The PDK used here is IHP SG13G2 with a modified .lib file: the timing, capacitance and power values were changed, while the .lef, .gds and wire RC files are unchanged. All results below are for the modified .lib, and differ from what the original PDK gives.

[src/rtl/qtpa_pkg.sv]
// rtl/qtpa_pkg.sv - shared constants for the IQ0 -> scalar core instruction path
package qtpa_pkg;

  localparam int INSTR_WIDTH = 32;
  localparam logic [31:0] NOP_INSTR = 32'h0000_0000;
  localparam int IQ_DEPTH = 8;

endpackage

[src/rtl/iq_fifo_mem.sv]
// rtl/iq_fifo_mem.sv - issue queue storage, synchronous write, asynchronous read
module iq_fifo_mem
  import qtpa_pkg::*;
#(
  parameter int DEPTH       = IQ_DEPTH,
  parameter int INSTR_WIDTH = qtpa_pkg::INSTR_WIDTH,
  parameter int AW          = $clog2(DEPTH)
) (
  input  logic                   clk,
  input  logic                   we,
  input  logic [AW-1:0]          waddr,
  input  logic [INSTR_WIDTH-1:0] wdata,
  input  logic [AW-1:0]          raddr,
  output logic [INSTR_WIDTH-1:0] rdata
);

  // Contents are don't-care after reset, so the array carries no reset.
  logic [INSTR_WIDTH-1:0] mem [DEPTH];

  always_ff @(posedge clk) begin
    if (we) begin
      mem[waddr] <= wdata;
    end
  end

  assign rdata = mem[raddr];

endmodule

[src/rtl/instr_issue_queue.sv]
// rtl/instr_issue_queue.sv - fetch-fed FIFO with registered issue slot; IQ_PERF_CNT_EN adds perf counters
module instr_issue_queue
  import qtpa_pkg::*;
#(
  parameter int DEPTH       = IQ_DEPTH,
  parameter int INSTR_WIDTH = qtpa_pkg::INSTR_WIDTH
) (
  input  logic                     clk,
  input  logic                     rst,
  input  logic                     push_valid,
  output logic                     push_ready,
  input  logic [INSTR_WIDTH-1:0]   push_instr,
  input  logic                     stall,
  input  logic                     flush,
  output logic [INSTR_WIDTH-1:0]   instruction,
  output logic                     issue_valid,
  output logic [$clog2(DEPTH):0]   count,
  output logic                     full,
  output logic                     empty
`ifdef IQ_PERF_CNT_EN
  ,
  output logic [31:0]              bubble_cnt,
  output logic [31:0]              full_cnt
`endif
);

  localparam int AW = $clog2(DEPTH);
  localparam int CW = AW + 1;

  logic [AW-1:0]          wr_ptr;
  logic [AW-1:0]          rd_ptr;
  logic [INSTR_WIDTH-1:0] head_instr;
  logic                   push_fire;
  logic                   pop_fire;
  logic                   bubble;

  assign full       = (count == CW'(DEPTH));
  assign empty      = (count == '0);
  assign push_ready = !full && !flush;
  assign push_fire  = push_valid && push_ready;
  // Pop and bubble decisions use registered occupancy only: no empty bypass.
  assign pop_fire   = !stall && !flush && !empty;
  assign bubble     = !stall && !flush && empty;

  iq_fifo_mem #(
    .DEPTH       (DEPTH),
    .INSTR_WIDTH (INSTR_WIDTH),
    .AW          (AW)
  ) u_mem (
    .clk   (clk),
    .we    (push_fire),
    .waddr (wr_ptr),
    .wdata (push_instr),
    .raddr (rd_ptr),
    .rdata (head_instr)
  );

  always_ff @(posedge clk or posedge rst) begin
    if (rst) begin
      wr_ptr <= '0;
      rd_ptr <= '0;
      count  <= '0;
    end else if (flush) begin
      wr_ptr <= '0;
      rd_ptr <= '0;
      count  <= '0;
    end else begin
      if (push_fire) begin
        wr_ptr <= wr_ptr + 1'b1;
      end
      if (pop_fire) begin
        rd_ptr <= rd_ptr + 1'b1;
      end
      count <= count + CW'(push_fire) - CW'(pop_fire);
    end
  end

  always_ff @(posedge clk or posedge rst) begin
    if (rst) begin
      instruction <= INSTR_WIDTH'(NOP_INSTR);
      issue_valid <= 1'b0;
    end else if (flush || bubble) begin
      instruction <= INSTR_WIDTH'(NOP_INSTR);
      issue_valid <= 1'b0;
    end else if (pop_fire) begin
      instruction <= head_instr;
      issue_valid <= 1'b1;
    end
  end

`ifdef IQ_PERF_CNT_EN
  // Saturating counters; flush deliberately leaves them intact.
  always_ff @(posedge clk or posedge rst) begin
    if (rst) begin
      bubble_cnt <= '0;
      full_cnt   <= '0;
    end else begin
      if (bubble && (bubble_cnt != '1)) begin
        bubble_cnt <= bubble_cnt + 1'b1;
      end
      if (push_valid && full && (full_cnt != '1)) begin
        full_cnt <= full_cnt + 1'b1;
      end
    end
  end
`endif

endmodule

[config.mk]
export PLATFORM = ihp-sg13g2
export DESIGN_NAME = instr_issue_queue
export DESIGN_NICKNAME = d
export VERILOG_FILES = /design/src/rtl/qtpa_pkg.sv /design/src/rtl/iq_fifo_mem.sv /design/src/rtl/instr_issue_queue.sv
export SDC_FILE = /design/constraint.sdc
export NUM_CORES = 1
export LEC_CHECK = 0
export ABC_AREA = 0
export BUFFER_PORTS_ARGS = -buffer_cell sg13g2_buf_4
export CORE_MARGIN = 20
export CORE_UTILIZATION = 30
export DETAILED_ROUTE_END_ITERATION = 6
export LIB_FILES = /design/modified/sg13g2_stdcell_typ_1p20V_25C.lib
export SYNTH_ARGS = -nofsm -noshare
export SYNTH_HDL_FRONTEND = slang
export SYNTH_SLANG_ARGS = --single-unit
[constraint.sdc]
create_clock -name clk -period 3.1 [get_ports clk]
set_clock_uncertainty 0.15 [all_clocks]
set_input_delay 0.31 -clock clk [delete_from_list [all_inputs] [get_ports clk]]
set_output_delay 0.31 -clock clk [all_outputs]
set_load 0.02 [all_outputs]
[ihp-sg13g2_excerpts/config.mk]
# Some lines of ihp-sg13g2/config.mk
# The design's config.mk overrides what is set with ?=.
export DONT_USE_CELLS += \
sg13g2_lgcp_1 \
sg13g2_sighold \
sg13g2_slgcp_1 \
sg13g2_dfrbp_2
export IO_PLACER_V ?= Metal2
export IO_PLACER_H ?= Metal3
export CORE_MARGIN ?= 17.5
export PLACE_DENSITY ?= 0.65
export MIN_ROUTING_LAYER    ?= Metal2
export MAX_ROUTING_LAYER    ?= Metal5
[ihp-sg13g2_excerpts/tech.lef]
# Some lines of ihp-sg13g2/lef/sg13g2_tech.lef
LAYER Metal1
  TYPE ROUTING ;
  DIRECTION HORIZONTAL ;
  PITCH 0.42 ;
  WIDTH 0.16 ;
END Metal1
LAYER Metal2
  TYPE ROUTING ;
  DIRECTION VERTICAL ;
  PITCH 0.48 ;
  WIDTH 0.20 ;
END Metal2
LAYER Metal3
  TYPE ROUTING ;
  DIRECTION HORIZONTAL ;
  PITCH 0.42 ;
  WIDTH 0.20 ;
END Metal3
LAYER Metal4
  TYPE ROUTING ;
  DIRECTION VERTICAL ;
  PITCH 0.48 ;
  WIDTH 0.20 ;
END Metal4
LAYER Metal5
  TYPE ROUTING ;
  DIRECTION HORIZONTAL ;
  PITCH 0.42 ;
  WIDTH 0.20 ;
END Metal5
# Some lines of ihp-sg13g2/lef/sg13g2_stdcell.lef
SITE CoreSite
  CLASS CORE ;
  SIZE 0.48 BY 3.78 ;
END CoreSite
[ihp-sg13g2_excerpts/setRC.tcl]
# Some lines of ihp-sg13g2/setRC.tcl
# kohm/um and pF/um, for estimates until the routed wires are extracted.
set_layer_rc -layer Metal2 -resistance 2.53519E-03 -capacitance 1.69121E-04
set_layer_rc -layer Metal3 -resistance 1.54329E-03 -capacitance 1.82832E-04
set_layer_rc -layer Metal4 -resistance 6.31424E-04 -capacitance 1.66454E-04
set_layer_rc -layer Metal5 -resistance 6.84051E-04 -capacitance 8.57431E-05
set_wire_rc -signal -resistance 2.07259E-03 -capacitance 1.73072E-04
set_wire_rc -clock -resistance 2.48603E-03 -capacitance 1.44812E-04
[ihp-sg13g2_excerpts/modified/cells.lib]
/* modified .lib (not the original values) */
/* An excerpt, not the whole library; the values are the modified ones that the flow read. It holds,
   for a selection of cell families, the type with the most total area after synthesis (run 1). It
   also covers part of the worst setup path after synthesis (run 1). Delay tables are given for some
   arcs of that path, cut to the rows and columns near its slews and loads. Where several tables fit
   an arc's edges, the slowest sets its delay; tables that set no delay on this path are left out.
   Further tables are examples, with their first few index points only. Other cells, attributes and
   tables are omitted. */
/* /design/modified/sg13g2_stdcell_typ_1p20V_25C.lib (modified) */
library (sg13g2_stdcell_typ_1p20V_25C) {
  delay_model : table_lookup;
  capacitive_load_unit (1,pf);
  leakage_power_unit : "1pW";
  time_unit : "1ns";
  voltage_unit : "1V";
  nom_voltage : 1.2;
  power_lut_template (POWER_7x7ds1) {
    variable_1 : input_transition_time;
    variable_2 : total_output_net_capacitance;
  }
  lu_table_template (TIMING_DELAY_7x7ds1) {
    variable_1 : input_net_transition;
    variable_2 : total_output_net_capacitance;
  }
  power_lut_template (passive_POWER_7x1ds1) {
    variable_1 : input_transition_time;
  }
  cell (sg13g2_a21o_1) {
    area : 12.7008;
    pin (X) {
      direction : "output";
      function : "((A1*A2)+B1)";
      max_capacitance : 0.3;
      timing () {
        related_pin : "A2";
        timing_sense : positive_unate;
        timing_type : combinational;
        when : "!B1";
        cell_fall (TIMING_DELAY_7x7ds1) {
          index_1 ("0.0186, 0.0966, 0.174");
          index_2 ("0.001, 0.0234, 0.039");
          values ( \
            "0.11463, 0.188138, 0.229383", \
            "0.150257, 0.224514, 0.265688", \
            "0.17505, 0.250876, 0.292389" \
          );
        }
      }
    }
    pin (A1) {
      direction : "input";
      capacitance : 0.0033698;
    }
    pin (A2) {
      direction : "input";
      capacitance : 0.0034811;
    }
    pin (B1) {
      direction : "input";
      capacitance : 0.00326322;
    }
  }
  cell (sg13g2_a22oi_1) {
    area : 10.8486;
    cell_leakage_power : 68.0439;
    pin (Y) {
      direction : "output";
      function : "!((A1*A2)+(B1*B2))";
      max_capacitance : 0.3;
    }
    pin (A1) {
      direction : "input";
      capacitance : 0.00384848;
    }
    pin (A2) {
      direction : "input";
      capacitance : 0.00383866;
    }
    pin (B1) {
      direction : "input";
      capacitance : 0.00376696;
    }
    pin (B2) {
      direction : "input";
      capacitance : 0.00373908;
    }
  }
  cell (sg13g2_and2_1) {
    area : 9.072;
    cell_leakage_power : 53.6679;
    pin (X) {
      direction : "output";
      function : "(A*B)";
      max_capacitance : 0.3;
      timing () {
        related_pin : "A";
        timing_sense : positive_unate;
        timing_type : combinational;
        cell_rise (TIMING_DELAY_7x7ds1) {
          index_1 ("0.0186, 0.0966");
          index_2 ("0.001, 0.0234");
          values ( \
            "0.0855238, 0.174256", \
            "0.127048, 0.217036" \
          );
        }
      }
    }
    pin (A) {
      direction : "input";
      capacitance : 0.00236458;
    }
    pin (B) {
      direction : "input";
      capacitance : 0.00235859;
    }
  }
  cell (sg13g2_buf_4) {
    area : 14.5152;
    pin (X) {
      direction : "output";
      function : "A";
      max_capacitance : 1.2;
      timing () {
        related_pin : "A";
        timing_sense : positive_unate;
        timing_type : combinational;
        cell_rise (TIMING_DELAY_7x7ds1) {
          index_1 ("0.0966, 0.174");
          index_2 ("0.001, 0.0936");
          values ( \
            "0.15421, 0.259415", \
            "0.194635, 0.303228" \
          );
        }
      }
    }
    pin (A) {
      direction : "input";
      capacitance : 0.00451662;
    }
  }
  cell (sg13g2_buf_8) {
    area : 23.5872;
    cell_leakage_power : 498.737;
    pin (X) {
      direction : "output";
      function : "A";
      max_capacitance : 2.4;
      internal_power () {
        related_pin : "A";
        rise_power (POWER_7x7ds1) {
          index_1 ("0.0186, 0.0966");
          index_2 ("0.001, 0.1872, 0.312");
          values ( \
            "0.0350607, 0.0390706, 0.0392734", \
            "0.03437, 0.0371447, 0.0381041" \
          );
        }
      }
    }
    pin (A) {
      direction : "input";
      capacitance : 0.0104503;
    }
  }
  cell (sg13g2_dfrbpq_1) {
    area : 48.9888;
    cell_leakage_power : 367.572;
    pin (Q) {
      direction : "output";
      function : "IQ";
      max_capacitance : 0.3;
      timing () {
        related_pin : "CLK";
        timing_sense : non_unate;
        timing_type : rising_edge;
        cell_rise (TIMING_DELAY_7x7ds1) {
          index_1 ("0.0186, 0.0966");
          index_2 ("0.0234, 0.039, 0.0648");
          values ( \
            "0.241496, 0.28871, 0.367049", \
            "0.283075, 0.330416, 0.408364" \
          );
        }
      }
    }
    pin (CLK) {
      direction : "input";
      capacitance : 0.00240962;
      internal_power () {
        rise_power (passive_POWER_7x1ds1) {
          index_1 ("0.0186, 0.0966");
          values ( \
            "0.0129248, 0.0124728" \
          );
        }
      }
    }
    pin (D) {
      direction : "input";
      capacitance : 0.00123507;
    }
    pin (RESET_B) {
      direction : "input";
      capacitance : 0.00442539;
    }
    ff (IQ,IQN) {
      clear : "RESET_B'";
      clocked_on : "CLK";
      next_state : "D";
    }
  }
  cell (sg13g2_inv_1) {
    area : 5.4432;
    cell_leakage_power : 48.5125;
    pin (Y) {
      direction : "output";
      function : "!(A)";
      max_capacitance : 0.3;
      timing () {
        related_pin : "A";
        timing_sense : negative_unate;
        timing_type : combinational;
        cell_rise (TIMING_DELAY_7x7ds1) {
          index_1 ("0.0186, 0.0966, 0.174");
          index_2 ("0.001, 0.0234");
          values ( \
            "0.0415407, 0.171492", \
            "0.0804635, 0.257306", \
            "0.0999078, 0.325281" \
          );
        }
      }
    }
    pin (A) {
      direction : "input";
      capacitance : 0.00301082;
    }
  }
  cell (sg13g2_mux2_1) {
    area : 18.144;
    cell_leakage_power : 93.6088;
    pin (X) {
      direction : "output";
      function : "(!S*A0)+(S*A1)";
      max_capacitance : 0.3;
      timing () {
        related_pin : "S";
        timing_sense : negative_unate;
        timing_type : combinational;
        when : "(A0 * !A1)";
        cell_fall (TIMING_DELAY_7x7ds1) {
          index_1 ("0.0186, 0.0966");
          index_2 ("0.001, 0.0234, 0.039");
          values ( \
            "0.252265, 0.372525, 0.438276", \
            "0.313025, 0.433155, 0.499128" \
          );
        }
      }
      internal_power () {
        related_pin : "S";
        rise_power (POWER_7x7ds1) {
          index_1 ("0.0186, 0.0966, 0.174");
          index_2 ("0.001, 0.0234, 0.039");
          values ( \
            "0.00753372, 0.00784962, 0.00787244", \
            "0.00745791, 0.00775779, 0.00780626", \
            "0.00743201, 0.00767313, 0.00772425" \
          );
        }
      }
    }
    pin (A0) {
      direction : "input";
      capacitance : 0.0035313;
    }
    pin (A1) {
      direction : "input";
      capacitance : 0.00366345;
    }
    pin (S) {
      direction : "input";
      capacitance : 0.00641389;
    }
  }
  cell (sg13g2_nand4_1) {
    area : 10.8864;
    cell_leakage_power : 54.9431;
    pin (Y) {
      direction : "output";
      function : "!(A*B*C*D)";
      max_capacitance : 0.3;
      timing () {
        related_pin : "A";
        timing_sense : negative_unate;
        timing_type : combinational;
        cell_rise (TIMING_DELAY_7x7ds1) {
          index_1 ("0.0186, 0.0966");
          index_2 ("0.001, 0.0234");
          values ( \
            "0.0332504, 0.110718", \
            "0.0640809, 0.163478" \
          );
        }
      }
    }
    pin (A) {
      direction : "input";
      capacitance : 0.00292845;
    }
    pin (B) {
      direction : "input";
      capacitance : 0.00307055;
    }
    pin (C) {
      direction : "input";
      capacitance : 0.00308965;
    }
    pin (D) {
      direction : "input";
      capacitance : 0.00305933;
    }
  }
  cell (sg13g2_nor4_2) {
    area : 21.7728;
    cell_leakage_power : 145.661;
    pin (Y) {
      direction : "output";
      function : "!(A+B+C+D)";
      max_capacitance : 0.6;
      timing () {
        related_pin : "D";
        timing_sense : negative_unate;
        timing_type : combinational;
        cell_rise (TIMING_DELAY_7x7ds1) {
          index_1 ("0.0186, 0.0966, 0.174");
          index_2 ("0.001, 0.0468");
          values ( \
            "0.0703605, 0.384103", \
            "0.097787, 0.41305", \
            "0.117983, 0.443905" \
          );
        }
      }
    }
    pin (A) {
      direction : "input";
      capacitance : 0.00714101;
    }
    pin (B) {
      direction : "input";
      capacitance : 0.00708928;
    }
    pin (C) {
      direction : "input";
      capacitance : 0.00703335;
    }
    pin (D) {
      direction : "input";
      capacitance : 0.00686212;
    }
  }
  cell (sg13g2_o21ai_1) {
    area : 9.072;
    cell_leakage_power : 69.652;
    pin (Y) {
      direction : "output";
      function : "!((A1+A2)*B1)";
      max_capacitance : 0.3;
      timing () {
        related_pin : "A1";
        timing_sense : negative_unate;
        timing_type : combinational;
        cell_rise (TIMING_DELAY_7x7ds1) {
          index_1 ("0.0186, 0.0966");
          index_2 ("0.001, 0.0234");
          values ( \
            "0.0875624, 0.292951", \
            "0.124906, 0.335402" \
          );
        }
      }
    }
    pin (A1) {
      direction : "input";
      capacitance : 0.00296696;
    }
    pin (A2) {
      direction : "input";
      capacitance : 0.00293973;
    }
    pin (B1) {
      direction : "input";
      capacitance : 0.00282447;
    }
  }
  cell (sg13g2_or2_1) {
    area : 9.072;
    cell_leakage_power : 75.8307;
    pin (X) {
      direction : "output";
      function : "(A+B)";
      max_capacitance : 0.3;
      timing () {
        related_pin : "A";
        timing_sense : positive_unate;
        timing_type : combinational;
        cell_rise (TIMING_DELAY_7x7ds1) {
          index_1 ("0.0186, 0.0966, 0.174");
          index_2 ("0.001, 0.0234");
          values ( \
            "0.0755314, 0.163937", \
            "0.125331, 0.214438", \
            "0.157446, 0.247718" \
          );
        }
      }
    }
    pin (A) {
      direction : "input";
      capacitance : 0.00301187;
    }
    pin (B) {
      direction : "input";
      capacitance : 0.00280249;
    }
  }
  cell (sg13g2_tiehi) {
    area : 7.2576;
    cell_leakage_power : 22.6458;
    pin (L_HI) {
      direction : "output";
      function : "1";
    }
  }
  cell (sg13g2_xnor2_1) {
    area : 14.5152;
    cell_leakage_power : 89.5928;
    pin (Y) {
      direction : "output";
      function : "!(A^B)";
      max_capacitance : 0.3;
      timing () {
        related_pin : "A";
        timing_sense : non_unate;
        timing_type : combinational;
        cell_rise (TIMING_DELAY_7x7ds1) {
          index_1 ("0.0186, 0.0966, 0.174");
          index_2 ("0.001, 0.0234, 0.039");
          values ( \
            "0.101721, 0.348596, 0.516769", \
            "0.153224, 0.40875, 0.577604", \
            "0.185218, 0.460706, 0.631018" \
          );
        }
      }
    }
    pin (A) {
      direction : "input";
      capacitance : 0.00584666;
    }
    pin (B) {
      direction : "input";
      capacitance : 0.00529184;
    }
  }
}
# results with the modified .lib
=== Word level (Yosys, flattened, before mapping) ===
Memories as Yosys holds them, arrays and structs flattened.
Cells that the tools add are included.

* Divide/modulo/power cells: 0
* Magnitude comparators: 0
* Shifts and indexed selects: 0
* Equality and inequality tests: 1
* Bitwise logic cells: 0
* Reductions and logical operators: 14
* $mul: 0
* Muxes and demuxes: 11
* $add $sub $neg: 4

{| class="wikitable"
|+ Operators by type and width
! operator !! number
|-
| $mux 32 || 2
|-
| $mux 3 || 4
|-
| $add 3x1->3 const B || 2
|-
| $reduce_bool 2->1 || 3
|-
| $logic_and 1x1->1 || 5
|-
| $add 4x1->4 || 1
|-
| $eq 4x4->1 const B || 1
|-
| $logic_not 1->1 || 4
|-
| $logic_not 4->1 || 1
|-
| $mux 1 || 4
|-
| $mux 4 || 1
|-
| $sub 4x1->4 || 1
|-
| $logic_or 1x1->1 || 1
|}

* Input port bits: 37
* Bits in read-only memories: 0
* Bits in latches: 0
* Flip-flop bits (word level): 43
* Output and inout bits: 40
* Memories: 1
* Logic and storage cells: 36
* RAM bits: 256

{| class="wikitable"
|+ Memories
! name !! depth !! width !! rd ports !! clocked after Yosys merged registers in !! wr ports !! line !! source
|-
| u_mem.mem || 8 || 32 || 1 || 0 || 1 || iq_fifo_mem.sv:18 || <nowiki>logic [INSTR_WIDTH-1:0] mem [DEPTH];</nowiki>
|}

=== Depth between registers and ports, before layout ===
Gate-level depths: netlist (run 1).

* Word-level depth: 7
* Depth in mapped cells: 7
* Depth with buffers taken out: 4

=== By module ===
A second synthesis (run 1) with hierarchy kept.

* Cell total of the unflattened synthesis: 876
* Area, all modules: 25220.7 um2

{| class="wikitable"
|+ By module, submodules not included
! module !! sequential area each (um2) !! times used !! cells each !! area an instance (um2)
|-
| iq_fifo_mem || 12541.1 || 1 || 700 || 21858.1
|-
| instr_issue_queue || 2106.5 || 1 || 176 || 3362.6
|}

=== Worst setup path before layout (run 1) ===
Ideal clock, no wire load.

* Path type: reg-to-reg
* Start point: register count[0]
* End point: memory u_mem.mem[0][0]
* Library setup time: 0.145 ns
* Period minus slack after synthesis: 2.072 ns
* Buffers on the path: 3
* Arrival: 1.778 ns
* Slack: 1.028 ns
* Required time: 2.805 ns
* Cell stages (with the launch flop): 8
* Cells stage by stage: dfrbpq_1 -> buf_4 -> nor3_2 -> a21o_1 -> buf_4 -> nor4_2 -> buf_8 -> mux2_1

* Longest elaborated chain between the ends: 6

{| class="wikitable"
|+ Ends and longest elaborated chain
! what !! line !! source
|-
| start, declared || instr_issue_queue.sv:17 || <nowiki>output logic [$clog2(DEPTH):0] count,</nowiki>
|-
| start signal, assigned || instr_issue_queue.sv:74 || <nowiki>count <= count + CW'(push_fire) - CW'(pop_fire);</nowiki>
|-
| $eq 4x4->1 || instr_issue_queue.sv:37 || <nowiki>assign full = (count == CW'(DEPTH));</nowiki>
|-
| $logic_not 1->1 || instr_issue_queue.sv:39 || <nowiki>assign push_ready = !full && !flush;</nowiki>
|-
| $logic_and 1x1->1 || instr_issue_queue.sv:39 ||
|-
| $logic_and 1x1->1 || instr_issue_queue.sv:40 || <nowiki>assign push_fire = push_valid && push_ready;</nowiki>
|-
| $mux 1 || iq_fifo_mem.sv:21 || <nowiki>if (we) begin</nowiki>
|-
| $mux 1 (implied by the code) || iq_fifo_mem.sv:22 || <nowiki>mem[waddr] <= wdata;</nowiki>
|-
| end, declared || iq_fifo_mem.sv:18 ||
|}

No other way between the ends.

=== Final worst setup path (run 1) ===
* Start point: register count[0]
* End point: register instruction[24]

* Longest elaborated chain between the ends: 4
* Elaborated cells on any way between the ends: 7
* Those cells by class: mux: 1; reduce/logical: 6

{| class="wikitable"
|+ Ends and longest elaborated chain
! what !! line !! source
|-
| $logic_not 4->1 (*) || instr_issue_queue.sv:38 || <nowiki>assign empty = (count == '0);</nowiki>
|-
| $logic_and 1x1->1 or $logic_not 1->1 (tied branches) || instr_issue_queue.sv:43, instr_issue_queue.sv:42 ||
|-
| $logic_or 1x1->1 or $logic_and 1x1->1 (tied branches) || instr_issue_queue.sv:82, instr_issue_queue.sv:42 ||
|-
| $mux 32 or $reduce_bool 2->1 (tied branches) || n/a ||
|-
| end signal, assigned || instr_issue_queue.sv:80 || <nowiki>instruction <= INSTR_WIDTH'(NOP_INSTR);</nowiki>
|-
| end signal, assigned || instr_issue_queue.sv:83 || <nowiki>instruction <= INSTR_WIDTH'(NOP_INSTR);</nowiki>
|-
| end signal, assigned || instr_issue_queue.sv:86 || <nowiki>instruction <= head_instr;</nowiki>
|-
| end, declared || instr_issue_queue.sv:15 || <nowiki>output logic [INSTR_WIDTH-1:0] instruction,</nowiki>
|}

Mark *: on every way between the ends. The rest lies on a longest branch, timed or not.
A chain may end at the register's enable or synchronous reset.

=== Cells and area after synthesis (run 1), for the excerpt's cell types ===
{| class="wikitable"
|+ Cells by type
! cell type !! number !! total area (um2)
|-
| dfrbpq_1 || 299 || 14647.7
|-
| mux2_1 || 386 || 7003.6
|-
| buf_8 || 16 || 377.4
|-
| a22oi_1 || 32 || 347.2
|-
| buf_4 || 17 || 246.8
|-
| inv_1 || 38 || 206.8
|-
| nor4_2 || 5 || 108.9
|-
| xnor2_1 || 6 || 87.1
|-
| nand4_1 || 6 || 65.3
|-
| o21ai_1 || 3 || 27.2
|-
| or2_1 || 3 || 27.2
|-
| a21o_1 || 2 || 25.4
|-
| and2_1 || 1 || 9.1
|-
| tiehi || 1 || 7.3
|-
| types not in the excerpt (16) || 130 || 2041.2
|-
| total || 945 || 25228.0
|}

=== Cell delays on the worst setup path before layout (run 1) ===
Ideal clock, no wire load.

* Path type: reg-to-reg
* Launch clock arrival: 0.0000 ns

{| class="wikitable"
|+ Arc by arc
! cell type !! arc !! transitions !! input slew (ns) !! fanout !! load (pF) !! cell delay (ns) !! output arrival (ns)
|-
| dfrbpq_1 || CLK -> Q || rise -> rise || 0.0000 || 2 || 0.0247 || 0.2355 || 0.2355
|-
| buf_4 || A -> X || rise -> rise || 0.1181 || 8 || 0.0330 || 0.2021 || 0.4376
|-
| nor3_2 || B -> Y || rise -> fall || 0.0725 || 4 || 0.0169 || 0.0766 || 0.5143
|-
| a21o_1 || A2 -> X || fall -> fall || 0.0876 || 1 || 0.0043 || 0.1572 || 0.6714
|-
| buf_4 || A -> X || fall -> fall || 0.0364 || 6 || 0.0366 || 0.1311 || 0.8026
|-
| nor4_2 || D -> Y || fall -> rise || 0.0585 || 5 || 0.0448 || 0.3853 || 1.1879
|-
| buf_8 || A -> X || rise -> rise || 0.4855 || 10 || 0.0647 || 0.2844 || 1.4723
|-
| mux2_1 || S -> X || rise -> fall || 0.0851 || 1 || 0.0012 || 0.3054 || 1.7777
|}

* Arrival: 1.7777 ns
* Required time: 2.8055 ns
* Slack: 1.0278 ns

# results with the modified .lib
==> out/metrics.cfg, run 1 <==
[cells_and_area]
num_antenna_cells=0
final-seq-area_sq_um=14600
nets=1370
fin_util_pct=36.3
final_area_sq_um=30200
area.growth.synth_to_final_pct=19.6
fill_cells=4981
final_common_cell=mux2_1
drive_gt1_share_pct=12.4
multi_input_area_sq_um=9230
mostFrequentLayoutCells=386 x mux2_1, 299 x dfrbpq_1, 256 x tiehi, 79 x buf_4, 76 x buf_1

[critical_path]
r2r_end=instruction[24]$_DFFE_PP0P_
rr_worst_depth=7
r2r-start=count[0]$_DFF_PP0_
cp_max_fo=8
cp.arrival_ns=2.67
critPathKind=flip-flop to flip-flop
ff2ff_setup_slack_ns=0.54
cp.required_ns=3.21
worst_setup_path_start_kind=flip-flop
cp-end-kind=flip-flop

[cts]
hold_buffers=0
cts.sinks=299
cts_setup_buffers=0
ctsResizeCount=0
tritoncts=built
htree_levels=3
worstSkewPairLatency_ns=0.41
clk_transition_reported_paths_ns=0.03
cts_max_path_buffers=3
cts-root-buf=buf_16
numCtsBuffers=47

[drt]
drt_iter0_drc=231
num_vias=7740
drc=0
first_pass_iters=4
via_per_inst=5.80
wire_per_inst_um=33.9
ant_nets=0
routed_wl_um=45200

[worst_hold_path]
min_to=count[2]$_DFF_PP0_
hold_path_class=input pin to flip-flop
min_from=stall
hold_depth=3

[grt]
grt_max_degree=9
gr-total-overflow=0
antenna_found_initial=0
grt_pass1_vias=8721
grt_pass1_wl_um=67100
track_usage_pct=5.41

[power_and_ir_drop]
power_leakage_uw=1.46
max-vdd-ir-drop_mv=3.16
power_frac_seq_pct=62.0
p_sw_uw=1800
power_frac_clock_pct=29.5
p_sw_share_pct=15.8
power_frac_comb_pct=8.4
power_uw=11400
p_int_uw=9570
power_density_nw_per_um2=377

[die]
die-area_sq_um=109000
core_area_sq_um=83200
placementRows=76
start_util_pct=30.3
fp.dieH_um=330
tapCellCount=0
dieWidth_um=330
num_io_pins=77

[yosys]
synthCells=945
syn_area_per_cell_sq_um=26.7
ys_seq_elements=299
synth_area_leaders=dfrbpq_1 58%, mux2_1 28%, mux4_1 4.8%
ys_dominant_reg_cell=dfrbpq_1
synth_area_sq_um=25200
seq_area_frac_synth_pct=58.1
yosysWarningCount=1
yosysUniqueCellTypes=30
synth_top_area_cell=dfrbpq_1
synth_top_area_share_pct=58.1

[sta]
fin_crit_ns=2.56
setup_viol=0
drv_fanout=0
grt_setup_unrepaired=no
fin_crit_sh_pct=82.5
setup-tns-final_ns=0
fmax_mhz=391
maxSlewHeadroom_pct=72.9
tightest_slew_ns=0.679
finalHoldViolations=0
final_max_slew_viol_count=0

[place]
place_congestion=0.471
port_buffers=76
dpl.hpwl_um=33900
postPlaceCellArea_sq_um=27900

[job]
max-cap-violations=0

[outcome]
outcome=finished clean

how the worst max path moves through the flow:
stage	slack, ns	start	cells past startpoint	end
finish	0.54	count[0]$_DFF_PP0_	7	instruction[24]$_DFFE_PP0P_
global route	0.38	count[0]$_DFF_PP0_	7	instruction[24]$_DFFE_PP0P_
CTS	0.55	count[0]$_DFF_PP0_	7	instruction[26]$_DFFE_PP0P_
detailed placement	0.49	flush	6	u_mem.mem[6][21]$_DFFE_PP_
global placement	0.54	flush	6	u_mem.mem[6][21]$_DFFE_PP_
floorplan	1.03	count[0]$_DFF_PP0_	7	u_mem.mem[0][0]$_DFFE_PP_
cell families (layout without fill, tap and decap cells):
kind of cell / Yosys count / in the layout / synth area share, %
other cells: 1 / 256 / 0.0288
xor+xnor: 6 / 6 / 0.345
mux: 418 / 418 / 32.6
compound gates: 45 / 45 / 1.92
buf+inv: 137 / 271 / 5.32
simple gates: 39 / 39 / 1.73
flops: 299 / 299 / 58.1
layout make-up:
| cell class | count | area share (%) |
|---|---|---|
| clock inverter | 1 | 0.0361 |
| timing repair buffer | 183 | 6.61 |
| multi-input combinational | 508 | 30.6 |
| clock buffer | 49 | 7.37 |
| tie | 256 | 6.16 |
| inverter | 38 | 0.686 |
| sequential | 299 | 48.5 |
synthesized netlist by cell type (all sizes together) (4+ instances only):
| cell | instances |
|---|---|
| a21oi | 7 |
| a22oi | 32 |
| buf | 99 |
| dfrbpq | 299 |
| inv | 38 |
| mux2 | 386 |
| mux4 | 32 |
| nand2 | 4 |
| nand4 | 6 |
| nor2 | 7 |
| nor3 | 5 |
| nor4 | 6 |
| xnor2 | 6 |
power by group through the flow:
stage,Combinational [uW],Sequential [uW],Clock [uW]
5_1_grt,1050,7090,3530
3_5_place_dp,963,7120,0
4_1_cts,972,7060,3400
6_report,960,7050,3360
2_1_floorplan,736,7060,0
3_3_place_gp,950,7110,0
per-stage QoR:
stage | setup slack [ns] | std cells | hold slack (ns)
2_1_floorplan | 1.03 | 1200 | 0.250
3_3_place_gp | 0.542 | 1284 | 0.233
3_5_place_dp | 0.487 | 1284 | 0.234
4_1_cts | 0.548 | 1334 | 0.0179
5_1_grt | 0.384 | 1334 | 0.0306
6_report | 0.542 | 1334 | 0.0723
registers in the layout, summed over array words and instances (netlist names):
signal       cells
count            4
instruction     32
issue_valid      1
rd_ptr           3
u_mem.mem      256
wr_ptr           3
routing by layer:
layer   track usage, %  vias to the layer above  wire (um)
Metal5               0                        -          0
Metal4               0                        0        204
Metal2            12.6                     3520      23600
Metal1               -                     4189          -
Metal3            9.35                       31      21400
worst max-delay path, cell delays in order (launching register included):
cell	delay, ns
dfrbpq_1	0.22
buf_1	0.26
nor4_2	0.23
nor3_1	0.55
buf_1	0.33
buf_1	0.42
a22oi_1	0.15
inv_1	0.10
Power figures use the tool's default switching activity.
==> inputs of run 2 (changes only) <==
==> constraint.sdc (replaced) <==
create_clock -name clk -period 2.2 [get_ports clk]
set_clock_uncertainty 0.15 [all_clocks]
set_input_delay 0.22 -clock clk [delete_from_list [all_inputs] [get_ports clk]]
set_output_delay 0.22 -clock clk [all_outputs]
set_load 0.02 [all_outputs]
# results with the modified .lib
==> out/metrics.cfg, run 2 (synthesis results as in run 1) <==
[die]
core_area_sq_um=83200  ; unchanged
fp.dieH_um=330  ; unchanged
num_io_pins=77  ; unchanged
die-area_sq_um=109000  ; unchanged
start_util_pct=30.3  ; unchanged
placementRows=76  ; unchanged
tapCellCount=0  ; unchanged
dieWidth_um=330  ; unchanged

[cells_and_area]
top_regs=u_mem.mem (256), instruction (32), count (4)
area.growth.synth_to_final_pct=23.6
max_flop_register=u_mem.mem
nets=1399  ; +2.1%
largest_reg_flops=256  ; unchanged
num_antenna_cells=0  ; unchanged
drive_gt1_share_pct=15.6  ; +3.2 points
mostFrequentLayoutCells=386 x mux2_1, 299 x dfrbpq_1, 256 x tiehi, 98 x buf_4, 50 x buf_16
final_common_cell=mux2_1
final_area_sq_um=31200  ; +3.4%

[cts]
worstSkewPairLatency_ns=0.41  ; about the same
cts.sinks=299  ; unchanged
cts-root-buf=buf_16
htree_levels=3  ; unchanged
tritoncts=built
cts_max_path_buffers=3  ; unchanged
numCtsBuffers=47  ; unchanged
clk_transition_reported_paths_ns=0.03  ; about the same
cts_setup_buffers=0  ; unchanged

[sta]
final.setup.worst_slack_ns=0.0959  ; -0.446 ns
setup-tns-final_ns=0  ; unchanged
fin_crit_sh_pct=95.6  ; +13 points
tightest_slew_ns=0.390  ; -0.289 ns
hold_slack_ns=0.0338  ; -0.0385 ns
drv_fanout=0  ; unchanged
fmax_mhz=475  ; +22%
setup_viol=0  ; unchanged
maxSlewHeadroom_pct=84.5  ; +12 points
fin_crit_ns=2.10  ; -0.454 ns
grt_setup_unrepaired=no
finalHoldViolations=0  ; unchanged
final_max_slew_viol_count=0  ; unchanged

[place]
port_buffers=76  ; unchanged
place_congestion=0.470  ; -0.21%
post-place-ws_ns=-0.275  ; -0.762 ns
dpl.hpwl_um=33500  ; -1.0%
postPlaceCellArea_sq_um=28500  ; +2.2%

[power_and_ir_drop]
max-vdd-ir-drop_mv=5.47  ; +73%
power_density_nw_per_um2=517  ; +37%
power_leakage_uw=1.46  ; -0.40%

[drt]
drc=0  ; unchanged
drt-metal2-wl_um=24200  ; +2.5%
first_pass_iters=4  ; unchanged
drt_iter0_drc=262  ; +13%
ant_nets=0  ; unchanged
wire_per_inst_um=33.3  ; -1.5%
num_vias=7815  ; +0.97%
routed-wl-metal4_um=232  ; +14%
routed_wl_um=45400  ; +0.61%
via_per_inst=5.73  ; -1.2%
wl_metal3_um=21100  ; -1.6%

[job]
max-cap-violations=0  ; unchanged

[worst_hold_path]
hold_path_class=input pin to flip-flop

[grt]
grt_pass1_wl_um=67500  ; +0.52%
track_usage_pct=5.42  ; +0.0078 points
antenna_found_initial=0  ; unchanged
grt_max_degree=9  ; unchanged
grt_pass1_vias=8832  ; +1.3%
gr-total-overflow=0  ; unchanged

[critical_path]
cp_max_fo=8  ; unchanged
cp-end-kind=flip-flop
critPathKind=flip-flop to flip-flop
cp.arrival_ns=2.23  ; -0.44 ns
worst_setup_path_start_kind=flip-flop
cp.required_ns=2.33  ; -0.88 ns

[outcome]
outcome=finished clean

run 2: cell types whose count changed in the layout (fill, tap and decap cells not counted):
cell and delta:
buf_16 +1, buf_4 +19, dlygate4sd3_1 +24, buf_1 -42
buf_2 +2, buf_8 +25
run 2: cell type report:
class                      count  area (sq um)
clock buffer                  49          2220
tie                          256          1860
multi-input combinational    508          9230
clock inverter                 1          10.9
timing repair buffer         212          3010
sequential                   299         14600
inverter                      38           207
fill                        4959         52000
run 2: worst max-delay path, stage by stage, from the launching register on:
cell and delay, ns:
dfrbpq_1 0.24, buf_8 0.17, buf_8 0.15, buf_4 0.17, buf_8 0.15, mux2_1 0.31, mux4_1 0.40, a22oi_1 0.14
inv_1 0.09
run 2: stage by stage:
stage	total power [uW]	std cells	util [%]
detailed placement	11400	1289	34.3
global placement	11400	1288	34.3
finish	16100	1363	37.5
floorplan	11000	1200	-
global route	16500	1363	37.5
CTS	16200	1363	37.5
run 2: timing repair:
| action | 4_1_cts | 5_1_grt |
|---|---|---|
| hold buffers | 24 | 0 |
| gates resized for setup | 3 | 1 |
| endpoints found under the setup margin | 3 | 1 |
| endpoints found under the hold margin | 83 | 0 |
| cloned | 0 | 0 |
run 2: final timing paths:
check                      slack [ns]                    start                          end  depth (start not counted)
min reg2reg                      0.23  issue_valid$_DFFE_PP0P_      issue_valid$_DFFE_PP0P_                          2
max in group asynchronous        1.20                      rst   instruction[0]$_DFFE_PP0P_                          4
max                               0.1    rd_ptr[0]$_DFFE_PP0P_   instruction[4]$_DFFE_PP0P_                          8
max reg2reg                       0.1    rd_ptr[0]$_DFFE_PP0P_   instruction[4]$_DFFE_PP0P_                          8
min in group asynchronous        0.28                      rst  instruction[13]$_DFFE_PP0P_                          3
min                              0.03           push_instr[29]   u_mem.mem[6][29]$_DFFE_PP_                          2
run 2: metal layers:
layer / track usage, % / part of all wire, %
Metal3: 9.34 / 46
Metal2: 12.6 / 53
Metal5: 0 / 0
Metal4: 0.0157 / 0.51
run 2: report_power, final:
group          internal (uW)  switching (uW)  total [uW]
clock                   3070            1670        4740
sequential              9650             284        9940
combinational            838             610        1450
